`config.mk`:
```
export PLATFORM = asap7
export DESIGN_NAME = uart_receiver
export DESIGN_NICKNAME = d
export VERILOG_FILES = /design/src/rtl/uart_receiver.sv
export SDC_FILE = /design/constraint.sdc
export NUM_CORES = 1
export LEC_CHECK = 0
export BUFFER_PORTS_ARGS = -buffer_cell BUFx3_ASAP7_75t_R
export CAP_MARGIN = 20
export CORE_ASPECT_RATIO = 0.5
export CORE_MARGIN = 1
export CORE_UTILIZATION = 50
export CORNER = BC
export CTS_CLUSTER_SIZE = 40
export DETAILED_ROUTE_END_ITERATION = 8
export GPL_TIMING_DRIVEN = 0
export PLACE_DENSITY = 0.74
export SKIP_LAST_GASP = 1
export SLEW_MARGIN = 20
export SYNTH_ARGS = -nofsm -noshare
export SYNTH_HDL_FRONTEND = slang
export SYNTH_SLANG_ARGS = --single-unit
export TNS_END_PERCENT = 1
```
`constraint.sdc`:
```
# times in ps, capacitances in fF
create_clock -name clk -period 560 [get_ports clk]
set_clock_uncertainty 5 [all_clocks]
set_input_delay 56 -clock clk [delete_from_list [all_inputs] [get_ports clk]]
set_output_delay 56 -clock clk [all_outputs]
set_load 2 [all_outputs]
```
`src/rtl/uart_receiver.sv`:
```
// 16x oversampled UART receiver: start/data/stop framing of the rx pin.
// Optional parity stage is enabled by defining UART_RX_PARITY_EN.
module uart_receiver #(
    parameter int DBIT       = 8,
    parameter int SB_TICK    = 16,
    parameter int PARITY_ODD = 0
) (
    input  logic            clk,
    input  logic            reset,
    input  logic            rx,
    input  logic            s_tick,
    output logic            rx_done_tick,
    output logic [DBIT-1:0] dout,
    output logic            frame_err
`ifdef UART_RX_PARITY_EN
    ,
    output logic            parity_err
`endif
);

    localparam int SW = (SB_TICK > 16) ? 5 : 4;
    localparam int NW = (DBIT > 1) ? $clog2(DBIT) : 1;

    localparam logic [SW-1:0] S_MID  = SW'(7);
    localparam logic [SW-1:0] S_LAST = SW'(15);
    localparam logic [SW-1:0] S_STOP = SW'(SB_TICK - 1);
    localparam logic [NW-1:0] N_LAST = NW'(DBIT - 1);

    typedef enum logic [2:0] {
        ST_IDLE,
        ST_START,
        ST_DATA,
        ST_PARITY,
        ST_STOP
    } state_t;

    logic            r_rx_meta;
    logic            r_rx_s;
    state_t          r_state;
    logic [SW-1:0]   r_s;
    logic [NW-1:0]   r_n;
    logic [DBIT-1:0] r_b;
    logic [DBIT-1:0] r_dout;
    logic            r_done;
    logic            r_ferr;

    state_t          w_state_nxt;
    logic [SW-1:0]   w_s_nxt;
    logic [NW-1:0]   w_n_nxt;
    logic [DBIT-1:0] w_b_nxt;
    logic [DBIT-1:0] w_dout_nxt;
    logic            w_done_nxt;
    logic            w_ferr_nxt;

`ifdef UART_RX_PARITY_EN
    logic            r_ppend;
    logic            r_perr;
    logic            w_ppend_nxt;
    logic            w_perr_nxt;
`endif

    // rx is asynchronous; both flops idle high so reset never looks like a start bit
    always_ff @(posedge clk or negedge reset) begin
        if (!reset) begin
            r_rx_meta <= 1'b1;
            r_rx_s    <= 1'b1;
        end else begin
            r_rx_meta <= rx;
            r_rx_s    <= r_rx_meta;
        end
    end

    always_ff @(posedge clk or negedge reset) begin
        if (!reset) begin
            r_state <= ST_IDLE;
            r_s     <= '0;
            r_n     <= '0;
            r_b     <= '0;
            r_dout  <= '0;
            r_done  <= 1'b0;
            r_ferr  <= 1'b0;
`ifdef UART_RX_PARITY_EN
            r_ppend <= 1'b0;
            r_perr  <= 1'b0;
`endif
        end else begin
            r_state <= w_state_nxt;
            r_s     <= w_s_nxt;
            r_n     <= w_n_nxt;
            r_b     <= w_b_nxt;
            r_dout  <= w_dout_nxt;
            r_done  <= w_done_nxt;
            r_ferr  <= w_ferr_nxt;
`ifdef UART_RX_PARITY_EN
            r_ppend <= w_ppend_nxt;
            r_perr  <= w_perr_nxt;
`endif
        end
    end

    always_comb begin
        w_state_nxt = r_state;
        w_s_nxt     = r_s;
        w_n_nxt     = r_n;
        w_b_nxt     = r_b;
        w_dout_nxt  = r_dout;
        w_done_nxt  = 1'b0;
        w_ferr_nxt  = r_ferr;
`ifdef UART_RX_PARITY_EN
        w_ppend_nxt = r_ppend;
        w_perr_nxt  = r_perr;
`endif
        unique case (r_state)
            ST_IDLE: begin
                if (!r_rx_s) begin
                    w_state_nxt = ST_START;
                    w_s_nxt     = '0;
                end
            end
            ST_START: begin
                if (s_tick) begin
                    if (r_s == S_MID) begin
                        if (!r_rx_s) begin
                            w_state_nxt = ST_DATA;
                            w_s_nxt     = '0;
                            w_n_nxt     = '0;
                        end else begin
                            w_state_nxt = ST_IDLE;
                        end
                    end else begin
                        w_s_nxt = r_s + SW'(1);
                    end
                end
            end
            ST_DATA: begin
                if (s_tick) begin
                    if (r_s == S_LAST) begin
                        w_b_nxt = {r_rx_s, r_b[DBIT-1:1]};
                        w_s_nxt = '0;
                        if (r_n == N_LAST) begin
`ifdef UART_RX_PARITY_EN
                            w_state_nxt = ST_PARITY;
`else
                            w_state_nxt = ST_STOP;
`endif
                        end else begin
                            w_n_nxt = r_n + NW'(1);
                        end
                    end else begin
                        w_s_nxt = r_s + SW'(1);
                    end
                end
            end
`ifdef UART_RX_PARITY_EN
            ST_PARITY: begin
                if (s_tick) begin
                    if (r_s == S_LAST) begin
                        w_ppend_nxt = ^r_b ^ r_rx_s ^ 1'(PARITY_ODD);
                        w_s_nxt     = '0;
                        w_state_nxt = ST_STOP;
                    end else begin
                        w_s_nxt = r_s + SW'(1);
                    end
                end
            end
`endif
            ST_STOP: begin
                if (s_tick) begin
                    if (r_s == S_STOP) begin
                        w_done_nxt  = 1'b1;
                        w_dout_nxt  = r_b;
                        w_ferr_nxt  = ~r_rx_s;
`ifdef UART_RX_PARITY_EN
                        w_perr_nxt  = r_ppend;
`endif
                        w_state_nxt = ST_IDLE;
                    end else begin
                        w_s_nxt = r_s + SW'(1);
                    end
                end
            end
            default: begin
                w_state_nxt = ST_IDLE;
            end
        endcase
    end

    assign rx_done_tick = r_done;
    assign dout         = r_dout;
    assign frame_err    = r_ferr;
`ifdef UART_RX_PARITY_EN
    assign parity_err   = r_perr;
`endif

endmodule

```
# --- After elaboration in Yosys (flattened, before gate mapping) ---
# Cells that the tools add are included.
# W data, S select, Z words.
word_totals:
  register_bits: 30
  out_inout_bits: 10
  wordCells: 65
op_classes:
  n_bitwise: 1
  n_addsub: 2
  mux: 28
  n_reduce_logical: 8
  eq_ne: 17
op_table:
  columns: ["operator", "count"]
  rows:
  - ["$mux W3", 14]
  - ["$mux W4", 7]
  - ["$ne A2 B2 Y1 const B", 11]
  - ["$pmux W4 S4", 1]
  - ["$pmux W3 S4", 1]
  - ["$reduce_and A8 Y1", 1]
  - ["$reduce_and A7 Y1", 1]
  - ["$eq A3 B3 Y1 const B", 2]
  - ["$pmux W3 S2", 1]
  - ["$reduce_and A3 Y1", 2]
  - ["$reduce_and A5 Y1", 1]
  - ["$add A4 B1 Y4 const B", 1]
  - ["$eq A4 B3 Y1 const B", 1]
  - ["$eq A4 B4 Y1 const B", 1]
  - ["$reduce_bool A4 Y1", 1]
  - ["$add A3 B1 Y3 const B", 1]
  - ["$eq A3 B1 Y1 const B", 1]
  - ["$eq A3 B2 Y1 const B", 1]
  - ["$logic_not A3 Y1", 1]
  - ["$mux W1", 3]
  - ["$mux W2", 1]
  - ["$reduce_bool A2 Y1", 1]
  - ["$not A1 Y1", 1]

# --- Longest topological paths before layout ---
# Gate-level depths: netlist (run 1).
depth:
  ltp_word: 5
  depth_mapped: 6
  ltp_nobuf: 5

# --- Worst setup path after synthesis (run 1) ---
# No wires, ideal clock.
synth_timing:
  path_type: "register -> register"
  from: "register r_s[3]"
  to: "register r_n[2]"
  n_path_buf: 0
  arrival_time_ps: 180.5
  setup_ps: 15.2
  period_less_slack_ps: 200.6
  slack_ps: 359.4
  stages_incl_launch_ff: 6
  path_cell_list: "DFFASRHQNx1 -> OR4x1 -> OR5x1 -> AO221x1 -> OR3x1 -> AOI21x1"
synth_via:
  elab_chain_len: 3
  word_cells_on_any_way: 5
  cone_classes: "eq/ne (4); reduce/logical (1)"
synth_lines:
  columns: ["element", "line", "source"]
  rows:
  - ["start, declared", "40", "logic [SW-1:0] r_s;"]
  - ["start signal, assigned", "88", "r_s <= w_s_nxt;"]
  - ["$eq A4 B4 Y1 / $eq A4 B3 Y1 (equally long branches)", "137, 122", null]
  - ["$ne A2 B2 Y1 (no source line)", null, null]
  - ["$reduce_and A7 Y1 (no source line) (*)", null, null]
  - ["end signal, assigned", "89", "r_n <= w_n_nxt;"]
  - ["end, declared", "41", "logic [NW-1:0] r_n;"]
# Every way passes the cells marked *; elsewhere a longest branch is shown, timed or not.
# A chain may end at the register's enable or synchronous reset.

# --- Worst setup path in the final report (run 1) ---
# Same ends and word-level chain as after synthesis.

==> results.cfg, run 1 <==
[run_status]
outcome = finished, final reports clean

[drt]
wl_m2_um = 146
ant_nets = 0
wl_per_cell_um = 1.473
drc = 0
avgViaCountPerCell = 6.580
wl_m3_um = 171
vias = 1599
drtPass1Iterations = 4
wl_m4_um = 34
routed_wl_um = 358
initialDrtViolationCount = 55

[min_path]
holdPathEnd = r_rx_meta
min_from = rx
hold_path_depth = 1
hp-class = in2reg

[power]
switching_share_pct = 38.63
pwr-share-comb_pct = 45.8
clockPowerShare_pct = 21.1
p_int_w = 0.0001862
powerDensity_mw_per_mm2 = 10910
p_sw_w = 0.0001172
p_seq_share_pct = 33.1
leakagePower_nw = 14.24
ir_drop_mv = 2.994

[worst_setup_path]
r2r_end = r_n[2]
worstSetupStartpointType = flop
worstPathMaxFanout = 6
worstPathArrival_ps = 234
worstPathRequired_ps = 579
critPathKind = reg2reg
r2r_cells = 5
reg2reg_slack_ps = 345
r2r_start = r_s[3]
cp-end-kind = flop

[timing]
setup_slack_ps = 344.9
relSlewSlack_pct = 76.11
slew_violations = 0
hold_violations = 0
min_period_ps = 215.1
min_period_over_period_pct = 38.42
final.setup.tns_ps = 0
tightestPinTransition_ps = 76.45
rsz0062_at_grt = no
finalSetupViolations = 0
max_clock_freq_mhz = 4648

[die]
fp.dieW_um = 11.73
dieHeight_um = 6.864
start_util_pct = 53.33
dieArea_um2 = 80.50
coreArea_um2 = 44.37
io_pins = 14
std_cell_rows = 17

[place]
place_inst = 236
dpl.hpwl_um = 262.9
globalplace.congestion = 0.4959
pre_cts_ws_ps = 350.3
io_buffers = 12

[logic_synthesis]
seq_area_frac_synth_pct = 48.06
async_flop_share_pct = 100.0
avgSynthCellArea_um2 = 0.1470
yosys_warnings = 1
syn_area_um2 = 23.66
synthFlopType = DFFASRHQNx1
ys_types = 28
synthCells = 161
synth_seq_cells = 30

[clocking]
postCtsHoldBufs = 0
clock-root-buffer = BUFx2
h-tree-depth = 2
postCtsSetupRepairBufs = 0
clk_latency_ps = 37
cts_resized = 0
cts_sinks = 30
cts_buffer_depth = 2
clk_pin_slew_ps = 22
cts_buffers = 5
cts_tree = done

[global_routing]
grt_use_total_pct = 5.738
overflow = 0
grt_pass1_vias = 1425
grt_pass1_wl_um = 614
grt_max_degree = 31

[cells_and_area]
antenna_cells = 0
drive_above_1_share_pct = 29.67
num-nets-final = 213
mostFrequentLayoutCells = DFFASRHQNx1, TIEHIx1, INVx1, AND2x2
postLayoutCoreUtil_pct = 62.67
area_growth_pct = 17.50
post_layout_nonfiller_instances = 243

[job]
drv_cap = 0
-- worst max-delay path, cell delays in order, from the launching register on --
cell	delay, ps
DFFASRHQNx1	60
OR4x1	38
OR5x1	38
AO221x1	28
OR3x1	23
AOI21x1	9
-- state kept, by name, indices dropped and copies added, names as in the netlist --
name	count
r_rx_meta	1
r_n	3
frame_err	1
r_s	4
rx_done_tick	1
r_rx_s	1
dout	8
r_state	3
r_b	8
-- cells in the mapped netlist (2+ instances only) --
cell,number,share of area [%]
NAND2x1,14,5.2
OR3x1,3,1.1
AND3x1,8,3.0
AO31x2,2,2.0
DFFASRHQNx1,30,48
AOI211x1,2,1.5
OA21x2,12,5.2
AO32x1,2,0.99
AO221x1,3,1.8
NOR3x1,3,2.0
AND4x1,2,0.86
XOR2x2,2,1.4
AOI21x1,9,4.4
OR4x1,4,1.7
OAI21x1,2,0.99
BUFx2,5,1.5
BUFx3,2,0.74
AO21x1,10,3.7
INVx1,22,4.1
OR5x1,2,0.99
AND2x2,15,5.5
-- layout make-up --
cell class / count / area, µm²
flip-flops and latches: 30 / 11.37
inverters: 22 / 0.9623
well taps: 34 / 0.9914
multi-input cells: 100 / 10.60
repair buffers: 12 / 1.050
clock buffers: 7 / 0.8311
plain buffers: 8 / 0.6853
fillers: 253 / 16.56
tie cells: 30 / 1.312
-- how the worst max path moves through the flow --
stage / startpoint / end / cells past startpoint
floorplan: r_s[3] / r_n[2] / 5
global placement: r_s[3] / r_n[2] / 5
detailed placement: r_s[3] / r_n[2] / 5
CTS: r_s[3] / r_n[2] / 5
global route: r_s[3] / r_n[2] / 5
finish: r_s[3] / r_n[2] / 5
-- power by group through the flow --
stage / logic, W / registers [W] / clock network (W)
2_1_floorplan: 0.000126 / 0.000100 / 0
3_5_place_dp: 0.000138 / 0.000103 / 0
3_3_place_gp: 0.000136 / 0.000102 / 0
5_1_grt: 0.000144 / 0.000101 / 0.0000662
6_report: 0.000139 / 0.000101 / 0.0000640
4_1_cts: 0.000138 / 0.000101 / 0.0000642
-- kinds of logic (layout without fill, tap and decap cells) --
kind of cell               after synthesis  in the layout  share of synthesized area (%)
adders and majority gates                1              1                         0.5545
DFF                                     30             30                          48.06
AOI/OAI and AO/OA                       44             44                          21.69
and+or+nand+nor                         53             53                          21.20
xor gates and xnor gates                 2              2                          1.356
buffers and inverters                   30             49                          6.962
other                                    1             30                         0.1848
-- stage by stage --
stage / area (µm²) / total power, W / hold WS (ps)
2_1_floorplan: 24.93 / 0.0002260 / 25.21
3_3_place_gp: 26.97 / 0.0002381 / 26.33
3_5_place_dp: 26.97 / 0.0002401 / 27.18
4_1_cts: 27.80 / 0.0003026 / 8.893
5_1_grt: 27.80 / 0.0003119 / 7.501
6_report: 27.80 / 0.0003035 / 9.367
-- metal layers --
layer,up-vias,global-route usage (%),part of all wire (%)
M7,-,0,0
M6,0,0,0
M5,0,1.514,1.4
M4,9,2.743,9.5
M3,72,10.44,48
M2,906,13.58,41
M1,612,-,-
Power figures use the tool's default switching activity.
==> inputs of run 2 (changes only) <==
==> constraint.sdc (replaced) <==
# times in ps, capacitances in fF
create_clock -name clk -period 210 [get_ports clk]
set_clock_uncertainty 5 [all_clocks]
set_input_delay 21 -clock clk [delete_from_list [all_inputs] [get_ports clk]]
set_output_delay 21 -clock clk [all_outputs]
set_load 2 [all_outputs]
==> run 2 against run 1 <==
  * Sequential power rose to 2.6 times the previous value
  * Setup slack lost 340 ps
  * Cell area rose by 3.1%
  * Via count rose by 1.5%
  * Clock-buffer cell count unchanged
  * Hold slack improved by 1.0 ps
  * Largest cell class unchanged
  * Highest routed layer unchanged
==> results.cfg, run 2 (synthesis results as in run 1) <==
[drt]
wl_m4_um = 35
vias = 1623
routed_wl_um = 368
wl_per_cell_um = 1.449
initialDrtViolationCount = 45
avgViaCountPerCell = 6.390
wl_m3_um = 180
drc = 0
wl_m2_um = 145
ant_nets = 0
drtPass1Iterations = 3

[place]
pre_cts_ws_ps = 0.2567
io_buffers = 12
place_inst = 236
dpl.hpwl_um = 262.9
globalplace.congestion = 0.4959
placed_cell_area_um2 = 26.97

[cells_and_area]
mostFrequentLayoutCells = DFFASRHQNx1, TIEHIx1, INVx1, BUFx3, BUFx2
final_area_um2 = 28.66
area_growth_pct = 21.14
post_layout_nonfiller_instances = 254
antenna_cells = 0
drive_above_1_share_pct = 33.18
num-nets-final = 224
postLayoutCoreUtil_pct = 64.61

[power]
switching_share_pct = 38.26
clockPowerShare_pct = 20.6
p_int_w = 0.0005105
leakagePower_nw = 15.02
p_seq_share_pct = 31.6
powerDensity_mw_per_mm2 = 28850
pwr-share-comb_pct = 47.7
ir_drop_mv = 8.615
p_sw_w = 0.0003164

[worst_setup_path]
worstSetupStartpointType = flop
r2r_cells = 6
worstPathMaxFanout = 10
critPathKind = reg2reg
worstPathRequired_ps = 230
cp-end-kind = flop
worstPathArrival_ps = 229

[timing]
rsz0062_at_grt = yes
setup_slack_ps = 1.156
tightestPinTransition_ps = 97.00
timing.hold.ws_ps = 10.40
max_clock_freq_mhz = 4788
min_period_ps = 208.8
finalSetupViolations = 0
hold_violations = 0
min_period_over_period_pct = 99.45
slew_violations = 0
relSlewSlack_pct = 69.69

[job]
drv_cap = 0

[clocking]
cts_buffer_depth = 2
cts_tree = done
h-tree-depth = 2
clk_pin_slew_ps = 22
clk_latency_ps = 37
clock-root-buffer = BUFx2
cts_buffers = 5
cts_sinks = 30

[global_routing]
grt_max_degree = 29
grt_pass1_wl_um = 636
grt_pass1_vias = 1506
grt_use_total_pct = 5.932
overflow = 0

[die]
dieArea_um2 = 80.50
io_pins = 14
dieHeight_um = 6.864
coreArea_um2 = 44.37
start_util_pct = 53.33
std_cell_rows = 17
fp.dieW_um = 11.73

[run_status]
outcome = finished, final reports clean

[min_path]
hp-class = in2reg
hold_path_depth = 4
-- run 2: cell count changes in the layout (fill, tap and decap cells not counted) --
| cell | before | now |
|---|---|---|
| BUFx3 | 14 | 18 |
| BUFx2 | 10 | 17 |
-- run 2: area by class of cell --
| type | instances | area [µm²] |
|---|---|---|
| fill | 250 | 15.70 |
| clock buffer | 7 | 0.8311 |
| timing repair buffer | 23 | 1.895 |
| sequential | 30 | 11.37 |
| tap | 34 | 0.9914 |
| inverter | 22 | 0.9623 |
| buffer | 8 | 0.6998 |
| multi-input combinational | 100 | 10.60 |
| tie | 30 | 1.312 |
-- run 2: per-layer routing --
| layer | vias up | share of wire (%) | GRT usage (%) |
|---|---|---|---|
| M4 | 11 | 9.5 | 2.693 |
| M7 | - | 0 | 0 |
| M3 | 73 | 49 | 11.33 |
| M6 | 0 | 0 | 0 |
| M5 | 0 | 1.6 | 1.514 |
| M2 | 905 | 39 | 13.58 |
| M1 | 634 | - | - |
-- run 2: power by group through the flow --
stage          clock [W]  sequential, W  combinational, W
6_report        0.000171       0.000262          0.000395
5_1_grt         0.000176       0.000264          0.000410
2_1_floorplan          0       0.000267          0.000335
4_1_cts         0.000171       0.000262          0.000390
3_3_place_gp           0       0.000273          0.000362
3_5_place_dp           0       0.000273          0.000367
-- run 2: worst max-delay path: stages, from the launching register on --
cell,delay [ps]
DFFASRHQNx1,56
NOR3x1,22
AND2x2,24
AND3x1,19
BUFx3,21
BUFx3,24
OA21x2,18
-- run 2: per-stage QoR --
step                total power, W  TNS, ps
floorplan                0.0006027        0
global placement         0.0006348        0
detailed placement       0.0006403        0
CTS                      0.0008233        0
global route             0.0008503   -7.333
finish                   0.0008270        0
-- run 2: timing repair --
item                       in CTS  in global routing
pin swaps                       0                  2
setup endpoints to repair       2                 11
hold buffers                    8                  0
resized for setup               0                  1
hold endpoints to repair       31                  0
setup buffers                   3                  0
-- run 2: path summary, 6_finish.rpt --
path	startpoint	end	slack, ps
worst min-delay path	rx	r_rx_meta	10
max in group asynchronous	reset	dout[0]	140
worst max register to register	r_s[1]	frame_err	1
worst max-delay path	r_s[1]	frame_err	1
worst min register to register	r_rx_meta	r_rx_s	27
min in group asynchronous	reset	r_rx_meta	12
==> inputs of run 3 (changes only) <==
--- a/config.mk
+++ b/config.mk
@@ -14,7 +14,7 @@
 export CTS_CLUSTER_SIZE = 40
 export DETAILED_ROUTE_END_ITERATION = 8
 export GPL_TIMING_DRIVEN = 0
-export PLACE_DENSITY = 0.74
+export PLACE_DENSITY = 0.79
 export SKIP_LAST_GASP = 1
 export SLEW_MARGIN = 20
 export SYNTH_ARGS = -nofsm -noshare
==> run 3 against run 2 <==
  * Core utilization is 0.66 points higher
  * Global-route usage is 0.67 points higher
  * Cell area is 1.0% higher
  * Sequential share of layout area is 0.40 points lower
  * First-iteration DRC count is 60% higher
  * Routed wire length is 11% higher
  * Setup slack better by 1.5 ps
  * Register-to-register slack better by 2 ps
  * Critical path depth is 1 lower
  * Largest cell class unchanged
  * Highest routed layer unchanged
==> results.cfg, run 3 (synthesis results as in run 1) <==
[run_status]
outcome = finished, final reports clean

[timing]
tightestPinTransition_ps = 92.53
rsz0062_at_grt = no
min_period_over_period_pct = 98.72
setup_slack_ps = 2.686
relSlewSlack_pct = 71.08
min_period_ps = 207.3
finalSetupViolations = 0
slew_violations = 0
max_clock_freq_mhz = 4824
hold_violations = 0

[job]
drv_cap = 0

[die]
io_pins = 14
dieHeight_um = 6.864
coreArea_um2 = 44.37
dieArea_um2 = 80.50
std_cell_rows = 17
start_util_pct = 53.33
fp.dieW_um = 11.73

[global_routing]
grt_pass1_vias = 1560
grt_max_degree = 29
grt_pass1_wl_um = 689
grt_use_total_pct = 6.601
overflow = 0

[clocking]
clk_latency_ps = 38
cts_tree = done
cts_sinks = 30
clock-root-buffer = BUFx2
cts_buffer_depth = 2
cts_buffers = 5
h-tree-depth = 2
clk_pin_slew_ps = 23

[worst_setup_path]
cp-end-kind = flop
reg2reg_slack_ps = 3
r2r_end = r_n[1]
setup.worst_path.start = r_s[3]
r2r_start = r_s[3]
critPathKind = reg2reg
r2r_cells = 5
worstPathMaxFanout = 5
endpoint = r_n[1]
worstPathArrival_ps = 237
worstPathRequired_ps = 240
worstSetupStartpointType = flop

[place]
placed_cell_area_um2 = 26.97
io_buffers = 12
place_inst = 236
dpl.hpwl_um = 281.8
globalplace.congestion = 0.4876
pre_cts_ws_ps = -0.3638

[power]
ir_drop_mv = 7.446
leakagePower_nw = 15.32
powerDensity_mw_per_mm2 = 29010
total_power_w = 0.0008400

[cells_and_area]
antenna_cells = 0
postLayoutCoreUtil_pct = 65.26
post_layout_nonfiller_instances = 258
mostFrequentLayoutCells = DFFASRHQNx1, TIEHIx1, INVx1, BUFx3, BUFx2
final_area_um2 = 28.96
multiInputGateArea_um2 = 10.60
nFillCells = 247
area_growth_pct = 22.37
drive_above_1_share_pct = 34.38
num-nets-final = 227
register_area_um2 = 11.37

[drt]
initialDrtViolationCount = 72
wl_per_cell_um = 1.589
vias = 1702
drc = 0
avgViaCountPerCell = 6.597
routed_wl_um = 410
ant_nets = 0
drtPass1Iterations = 4

[min_path]
hp-class = in2reg
run 3: cell count changes in the layout (fill, tap and decap cells not counted):
| cell | previous run | this run |
|---|---|---|
| BUFx3 | 18 | 21 |
| BUFx12 | 2 | 1 |
| BUFx8 | 0 | 1 |
| INVx4 | 0 | 1 |
run 3: per-stage QoR:
step           hold slack (ps)  TNS [ps]
6_report                 9.447         0
5_1_grt                  8.922         0
2_1_floorplan           -9.792         0
3_3_place_gp             16.29         0
4_1_cts                  9.370         0
3_5_place_dp             16.40   -0.3638
run 3: critical path: stages, from the launching register on:
cell	delay, ps
DFFASRHQNx1	55
OR4x1	37
OR5x1	38
AO221x1	28
AND2x2	17
OR3x2	22
run 3: per-layer routing:
metal / share of wire (%) / wire (µm) / GRT usage [%]
M7: 0 / 0 / 0
M6: 0 / 0 / 0
M5: 2.0 / 8 / 1.514
M4: 13 / 53 / 3.641
M3: 50 / 204 / 12.64
M2: 35 / 144 / 14.66
run 3: worst min-delay path by stage:
stage | startpoint | to | slack, ps | cells after the start
after detailed placement | rx | r_rx_meta | 16 | 1
after floorplan | reset | r_rx_meta | -10 | 0
after global placement | rx | r_rx_meta | 16 | 1
final | rx | r_rx_meta | 9 | 4
after CTS | rx | r_rx_meta | 9 | 4
after global routing | rx | r_rx_meta | 9 | 4
run 3: area by class of cell:
cell class / instances / share of cell area (%)
Multi-Input combinational cell: 100 / 36.61
Timing Repair Buffer: 26 / 7.452
Tie cell: 30 / 4.532
Buffer: 8 / 2.417
Inverter: 22 / 3.323
Clock buffer: 7 / 2.669
Clock inverter: 1 / 0.3021
Sequential cell: 30 / 39.27
Tap cell: 34 / 3.424
run 3: timing repair:
item,in CTS,in global routing
setup buffers,2,4
setup endpoints to repair,8,11
hold buffers,8,0
resized for setup,0,1
hold endpoints to repair,31,0
run 3: where the power goes:
group          leakage, nW  total [W]  switching [W]  internal (W)
clock network        0.663   0.000170      0.0000821     0.0000883
logic                 11.3   0.000407       0.000205      0.000202
registers             3.35   0.000263      0.0000430      0.000220
total                 15.3   0.000840       0.000330      0.000510
